`config.mk`:
```
export PLATFORM = asap7
export DESIGN_NAME = traffic_state_sim
export DESIGN_NICKNAME = d
export VERILOG_FILES = /design/src/rtl/traffic_state_sim.sv
export SDC_FILE = /design/constraint.sdc
export NUM_CORES = 1
export LEC_CHECK = 0
export BUFFER_PORTS_ARGS = -buffer_cell BUFx3_ASAP7_75t_R
export CAP_MARGIN = 25
export CORE_ASPECT_RATIO = 1.1
export CORE_MARGIN = 1.5
export CORE_UTILIZATION = 54
export CORNER = WC
export CTS_CLUSTER_DIAMETER = 50
export CTS_CLUSTER_SIZE = 28
export DETAILED_ROUTE_END_ITERATION = 6
export HOLD_SLACK_MARGIN = 8.0
export PLACE_DENSITY = 0.91
export SLEW_MARGIN = 10
export SYNTH_ARGS = -nofsm -noshare
export SYNTH_HDL_FRONTEND = slang
export SYNTH_SLANG_ARGS = --single-unit
```
`constraint.sdc`:
```
# times in ps, capacitances in fF
create_clock -name clk -period 560 [get_ports clk]
set_input_delay 28 -clock clk [delete_from_list [all_inputs] [get_ports clk]]
set_output_delay 28 -clock clk [all_outputs]
set_load 5 [all_outputs]
```
`src/rtl/traffic_state_sim.sv`:
```
// Multi-intersection traffic-state simulator. Holds a saturating level per lane and
// applies one action vector per accepted step, one intersection per cycle.
module traffic_state_sim #(
  parameter int N_INT       = 2,
  parameter int N_LANE      = 4,
  parameter int LVL_W       = 3,
  parameter int DRAIN_SHIFT = 1,
  parameter int ARR_INC     = 1,
  parameter int ACT_W       = 2
) (
  input  logic                          clk,
  input  logic                          rst,
  input  logic                          learning,
  input  logic                          load_init,
  input  logic [N_INT*N_LANE*LVL_W-1:0] init_state,
  input  logic                          act_valid,
  output logic                          act_ready,
  input  logic [N_INT*ACT_W-1:0]        action,
  input  logic [N_INT*N_LANE*LVL_W-1:0] traffic_in,
  output logic [N_INT*N_LANE*LVL_W-1:0] state_out,
  output logic                          state_valid,
  output logic                          busy,
  output logic [N_INT-1:0]              sat_flag
);

  localparam int IDX_W = (N_INT > 1) ? $clog2(N_INT) : 1;
  localparam logic [IDX_W-1:0] LAST_IDX = IDX_W'(N_INT - 1);
  localparam logic [LVL_W-1:0] LMAX_L   = '1;
  localparam logic [LVL_W:0]   LMAX_X   = {1'b0, LMAX_L};
  localparam logic [LVL_W:0]   INC_X    = (LVL_W+1)'(ARR_INC);

  typedef enum logic [1:0] {S_IDLE, S_UPDATE, S_DONE} state_t;

  state_t                          r_state, w_next;
  logic [IDX_W-1:0]                r_idx;
  logic [N_INT*ACT_W-1:0]          r_act;
  logic [N_INT*N_LANE*LVL_W-1:0]   r_lvl;
  logic [N_INT-1:0]                r_sat;
  logic                            w_accept;
  logic [ACT_W-1:0]                w_sel_act;
  logic [N_LANE-1:0][LVL_W-1:0]    w_cur, w_new;
  logic [N_LANE-1:0]               w_lane_sat;

  assign w_accept    = (r_state == S_IDLE) & act_valid & ~rst & ~load_init;
  assign act_ready   = (r_state == S_IDLE) & ~rst & ~load_init;
  assign busy        = (r_state != S_IDLE) & ~rst;
  assign state_valid = (r_state == S_DONE) & ~rst;
  assign sat_flag    = rst ? '0 : r_sat;
  assign state_out   = learning ? r_lvl : traffic_in;

  // Shared update unit: computes the next levels of intersection r_idx only.
  assign w_sel_act = r_act[int'(r_idx)*ACT_W +: ACT_W];

  for (genvar l = 0; l < N_LANE; l++) begin : g_lane
    logic [LVL_W:0] w_sum;
    assign w_cur[l]      = r_lvl[(int'(r_idx)*N_LANE + l)*LVL_W +: LVL_W];
    assign w_sum         = {1'b0, w_cur[l]} + INC_X;
    assign w_new[l]      = (w_sel_act == ACT_W'(l)) ? (w_cur[l] >> DRAIN_SHIFT)
                         : ((w_sum > LMAX_X) ? LMAX_L : w_sum[LVL_W-1:0]);
    assign w_lane_sat[l] = (w_new[l] == LMAX_L);
  end

  always_ff @(posedge clk) begin
    if (rst) r_state <= S_IDLE;
    else     r_state <= w_next;
  end

  always_comb begin
    w_next = r_state;
    case (r_state)
      S_IDLE:   if (w_accept) w_next = S_UPDATE;
      S_UPDATE: if (r_idx == LAST_IDX) w_next = S_DONE;
      S_DONE:   w_next = S_IDLE;
      default:  w_next = S_IDLE;
    endcase
  end

  always_ff @(posedge clk) begin
    if (rst) begin
      r_lvl <= '0;
      r_sat <= '0;
      r_idx <= '0;
      r_act <= '0;
    end else begin
      case (r_state)
        S_IDLE: begin
          if (load_init) begin
            r_lvl <= init_state;
            r_sat <= '0;
          end else if (w_accept) begin
            r_act <= action;
            r_idx <= '0;
          end
        end
        S_UPDATE: begin
          for (int l = 0; l < N_LANE; l++)
            r_lvl[(int'(r_idx)*N_LANE + l)*LVL_W +: LVL_W] <= w_new[l];
          r_sat[r_idx] <= r_sat[r_idx] | (|w_lane_sat);
          if (r_idx != LAST_IDX) r_idx <= r_idx + IDX_W'(1);
        end
        default: ;
      endcase
    end
  end

endmodule
```
Word-level counts from Yosys, hierarchy flattened
Index checks and enable logic that the tools add are counted.
{"block": "totals", "reg_bits": 33, "inputBits": 57}
{"block": "op_classes", "addsub": 12, "n_mul": 4, "magnitude_cmp": 6, "eq_ne": 13, "shifts": 13, "mux": 30, "bitwise": 10, "n_reduce_logical": 10}
{"cell": "$shift A3 B33 Y24 const A", "n": 4}
{"cell": "$shiftx A3 B33 Y24", "n": 4}
{"cell": "$shiftx A24 B32 Y3", "n": 4}
{"cell": "$neg A6 Y33", "n": 3}
{"cell": "$bwmux W24", "n": 4}
{"cell": "$mux W24", "n": 2}
{"cell": "$pmux W24 S2", "n": 1}
{"cell": "$neg A5 Y33", "n": 1}
{"cell": "$mux W3", "n": 8}
{"cell": "$add A3 B1 Y4 const B", "n": 5}
{"cell": "$mul A4 B2 Y6 const B", "n": 3}
{"cell": "$gt A4 B3 Y1 const B", "n": 4}
{"cell": "$eq A3 B3 Y1 const B", "n": 4}
{"cell": "$add A3 B2 Y4 const B", "n": 2}
{"cell": "$mux W2", "n": 4}
{"cell": "$ne A2 B2 Y1 const B", "n": 4}
{"cell": "$pmux W2 S2", "n": 2}
{"cell": "$and A1 B1 Y1", "n": 7}
{"cell": "$eq A2 B2 Y1 const B", "n": 3}
{"cell": "$mux W1", "n": 6}
{"cell": "$reduce_and A3 Y1", "n": 2}
{"cell": "$eq A2 B1 Y1 const B", "n": 2}
{"cell": "$logic_not A2 Y1", "n": 2}
{"cell": "$reduce_and A2 Y1", "n": 2}
{"cell": "other kinds (13)", "n": 15}

Depth between registers and ports, before layout
{"block": "logic_depth", "ltp_word": 12, "mapped_depth": 8, "depth_no_buf": 5}

Worst setup path after synthesis
Ideal clock, no wire load.
{"block": "synth_timing", "kind": "register to register", "from": "reg r_idx", "to": "reg r_lvl[10]", "setup_ps": 7.9, "arrival_ps": 401.3, "slack_ps": 150.7, "path_stages_with_launch": 8, "path_cell_list": "DFFHQNx1 -> BUFx12f -> BUFx6f -> OA21x2 -> OR3x1 -> OA211x2 -> OA211x2 -> BUFx6f"}
{"block": "synth_via", "elab_chain_cells": 12, "word_cells_on_any_way": 49, "cone_classes": "add/sub (11); mul (4); order compare (4); eq/ne (3); shift (13); mux (13); reduce/logical (1)"}
{"element": "start: declaration", "line_no": "35", "rtl": "logic [IDX_W-1:0] r_idx;"}
{"element": "start signal: assignment", "line_no": "99", "rtl": "if (r_idx != LAST_IDX) r_idx <= r_idx + IDX_W'(1);"}
{"element": "$add A3 B1 Y4 / $mul A1 B2 Y3 (equally long branches)", "line_no": "56, 97"}
{"element": "$mul A4 B2 Y6 / $shiftx A24 B32 Y3 (equally long branches)", "line_no": "56, 97"}
{"element": "$shiftx A24 B32 Y3 / $add A3 B1 Y4 (equally long branches)", "line_no": "56, 57"}
{"element": "$add A3 B1 Y4 / $gt A4 B3 Y1 (equally long branches)", "line_no": "57, 59"}
{"element": "$gt A4 B3 Y1 / $mux W3 (equally long branches)", "line_no": "59", "rtl": ": ((w_sum > LMAX_X) ? LMAX_L : w_sum[LVL_W-1:0]);"}
{"element": "$mux W3, on equally long branches", "line_no": "59, 58"}
{"element": "$mux W3 / $shiftx A3 B33 Y24 (equally long branches)", "line_no": "58, 97"}
{"element": "$shiftx A3 B33 Y24 / $bwmux W24 (equally long branches)", "line_no": "97", "rtl": "r_lvl[(int'(r_idx)*N_LANE + l)*LVL_W +: LVL_W] <= w_new[l];"}
{"element": "$bwmux W24 (2 in series)", "line_no": "97"}
{"element": "$bwmux W24 (*)", "line_no": "97"}
{"element": "$pmux W24 S2 (*)", "line_no": "85", "rtl": "case (r_state)"}
{"element": "end signal: assignment", "line_no": "88", "rtl": "r_lvl <= init_state;"}
{"element": "end signal: indexed assignment", "line_no": "97"}
{"element": "end: declaration", "line_no": "37", "rtl": "logic [N_INT*N_LANE*LVL_W-1:0] r_lvl;"}
Mark *: on every way between the ends. The rest lies on a longest branch, timed or not.
A chain may end at the register's enable or synchronous reset.

Worst setup path after layout
{"block": "layout_timing", "from": "reg r_idx", "to": "reg r_lvl[19]"}
Same word-level chain as after synthesis.

==> flow_metrics.py <==
metrics = {
    "routing": {
        "routed-via-count": 3398,
        "drc": 0,
        "routed_wl_um": 957,
        "routed_via_density": 7.18,
        "wl_per_cell_um": 2.02,
        "drt_first_iter_violations": 73,
        "ant_nets": 0,
        "drt_first_pass_iters": 4,
    },
    "grt": {
        "grt_overflow": 0,
        "grt_max_degree": 36,
        "grt_first_pass_wirelength_mm": 1.50,
        "grt_pass1_vias": 3224,
        "grt.total_usage": 0.0873,
    },
    "sta": {
        "period_share": 0.805,
        "setup_viol": 0,
        "fmax_mhz": 2220,
        "fin_crit_ps": 451,
        "finClkSkew_ps": 9.60,
        "setup_ws_ps": 109,
        "setup_tns_ps": 0,
        "slew_violations": 0,
        "worstMarginPinSlew_ps": 243,
        "rsz0062_at_grt": "no",
        "max_slew_margin": 0.241,
        "hold_viol_final": 0,
    },
    "critical_path": {
        "critPathSlowestCell": "DFFHQNx2",
        "path_buf_inv": 1,
        "critical_path_peak_fanout": 17,
        "arrival_ps": 529,
        "worstSetupEndpointType": "flop",
        "worst_path_most_repeated_cell": "OA211x2",
        "cp_top_family": "compound AO/OA/AOI/OAI gates",
        "crit_chain": "BUFx2 -> NAND2x1 -> OA21x2 -> OR4x1 -> OA211x2 -> OA211x2",
        "r2r_start": "r_idx",
        "start_kind": "flop",
        "critPathLaunch": "r_idx",
        "required_ps": 638,
        "slowest_delay_ps": 140,
        "critPathKind": "reg2reg",
    },
    "synth": {
        "async_flop_share": 0,
        "yosys.area.top_type": "DFFHQNx1",
        "syn_avg_cell_area_sq_um": 0.110,
        "netlist_top_cells_area": "DFFHQNx1 (25%), AO21x1 (15%), OA211x2 (11%)",
        "yosysWarnings": 1,
        "syn-instance-count": 357,
        "synth.most_common_cell": "AO21x1",
        "ys_seq_elements": 33,
        "syn_area_sq_um": 39.2,
        "synth.yosys.seq_area_share": 0.246,
        "synth_top_cell_area_share": 0.246,
        "synth_nets": 414,
        "ys_types": 25,
        "synth_commonest_cells": "AO21x1 (67), BUFx2 (36), OA211x2 (36), DFFHQNx1 (33), INVx1 (33)",
        "synth_ff_type": "DFFHQNx1",
    },
    "clock_tree": {
        "cts_sinks": 33,
        "hold_buffers": 6,
        "clk_latency_ps": 79,
        "cts_tree": "done",
        "htree_levels": 2,
        "postCtsSetupBuffers": 0,
        "cts_max_path_buffers": 2,
        "clkTransAtPathRegs_ps": 56,
        "cts-root-buf": "BUFx2",
        "cts_resized": 0,
        "cts_buffers": 5,
    },
    "power": {
        "pwr-share-seq": 0.366,
        "power_mw": 0.187,
        "powerDensity_nw_per_um2": 4120,
        "switching_share": 0.359,
        "internal_power_mw": 0.119,
        "p_sw_mw": 0.0671,
        "combPwrFrac": 0.467,
        "ir_drop_uv": 1300,
        "power.share.clock": 0.167,
        "p_leak_nw": 575,
    },
    "job": {
        "maxCapViolCount": 0,
    },
    "die": {
        "die_h_um": 11.9,
        "start_util": 0.560,
        "fp.dieArea_sq_um": 133,
        "dieWidth_um": 11.1,
        "rows": 32,
        "io-pin-count": 86,
        "core_sq_um": 70.0,
    },
    "final_layout": {
        "multi_input_area_sq_um": 23.3,
        "fillers": 400,
        "utilization": 0.647,
        "fin_cells": 473,
        "final_nets": 465,
        "regArea_sq_um": 9.64,
        "area_growth_pct": 15.6,
        "n_antenna_cell": 0,
        "layout-drive-gt1-share": 0.496,
    },
    "min_path": {
        "hold_class": "in2reg",
        "hold_start": "rst",
    },
    "place": {
        "gp_congestion": 0.555,
        "place_inst": 458,
        "dpl.hpwl_um": 736,
        "place_ws_ps": 115,
        "portBuffers": 85,
    },
    "status": {
        "status": "finished, final reports clean",
    },
}
-- power groups by stage --
stage	sequential (mW)	clock [mW]	combinational, mW
2_1_floorplan	0.0695	0	0.0760
3_3_place_gp	0.0704	0	0.0846
3_5_place_dp	0.0706	0	0.0858
4_1_cts	0.0683	0.0308	0.0866
5_1_grt	0.0687	0.0326	0.0908
6_report	0.0684	0.0312	0.0872
-- kinds of logic after synthesis --
family | count (synthesis) | share of synthesized area
buffers and inverters | 88 | 0.160
AND/OR/NAND/NOR | 91 | 0.213
flip-flops | 33 | 0.246
AO/OA/AOI/OAI | 145 | 0.380
-- final cells by class --
class / count / area share
well taps: 64 / 0.0412
clock inverters: 1 / 0.00161
inverters: 34 / 0.0332
clock buffers: 7 / 0.0122
multi-input cells: 236 / 0.514
flip-flops and latches: 33 / 0.213
repair buffers: 98 / 0.185
-- metal layers --
layer  global-route usage  routed length (um)  up-vias
M7                      0                   0        -
M6                      0                   0        0
M5                 0.0340                  66        0
M4                 0.0308                 119       55
M3                  0.178                 451      288
M2                  0.181                 319     1732
M1                      -                   -     1323
-- tightest hold or removal path, stage by stage --
cell and delay [ps]:
BUFx2 20, BUFx3 25, NOR2x1 16, AO32x1 32
-- final timing paths --
path                    end  slack, ps  cells past startpoint
setup / recovery  r_lvl[19]        109                      6
hold / removal     r_sat[0]         13                      4
setup reg to reg  r_lvl[19]        109                      6
hold reg to reg    r_sat[1]        120                      2
-- sequential cells by signal (all words and copies together) (netlist names) --
name	count
r_idx	1
r_sat	2
r_state	2
r_lvl	24
r_act	4
-- per-stage QoR --
stage / cell area (sq um) / hold slack, ps
after floorplan: 39.2 / 64.8
after global placement: 44.1 / 73.1
after detailed placement: 44.1 / 73.3
after CTS: 45.2 / 9.11
after global routing: 45.3 / 12.2
final: 45.3 / 12.6
-- placed cells by master, fill, tap and decap left out --
master    netlist  final
BUFx3           8     86
AO21x1         67     67
OA211x2        36     36
INVx1          33     33
DFFHQNx1       33     32
AND2x2         29     29
NAND2x1        29     29
OA21x2         23     23
BUFx2          36     18
AO32x1          8      8
AND3x1          7      7
AND4x1          7      7
OR3x1           6      6
NOR2x1          5      5
AOI21x1         4      4
AO21x2          3      3
NOR3x1          3      3
OR4x1           3      3
AND3x2          2      2
OA31x2          2      2
AOI211x1        2      2
INVx2           1      1
INVx3           0      1
BUFx4f          4      1
DFFHQNx2        0      1
Power figures use the tool's default switching activity.
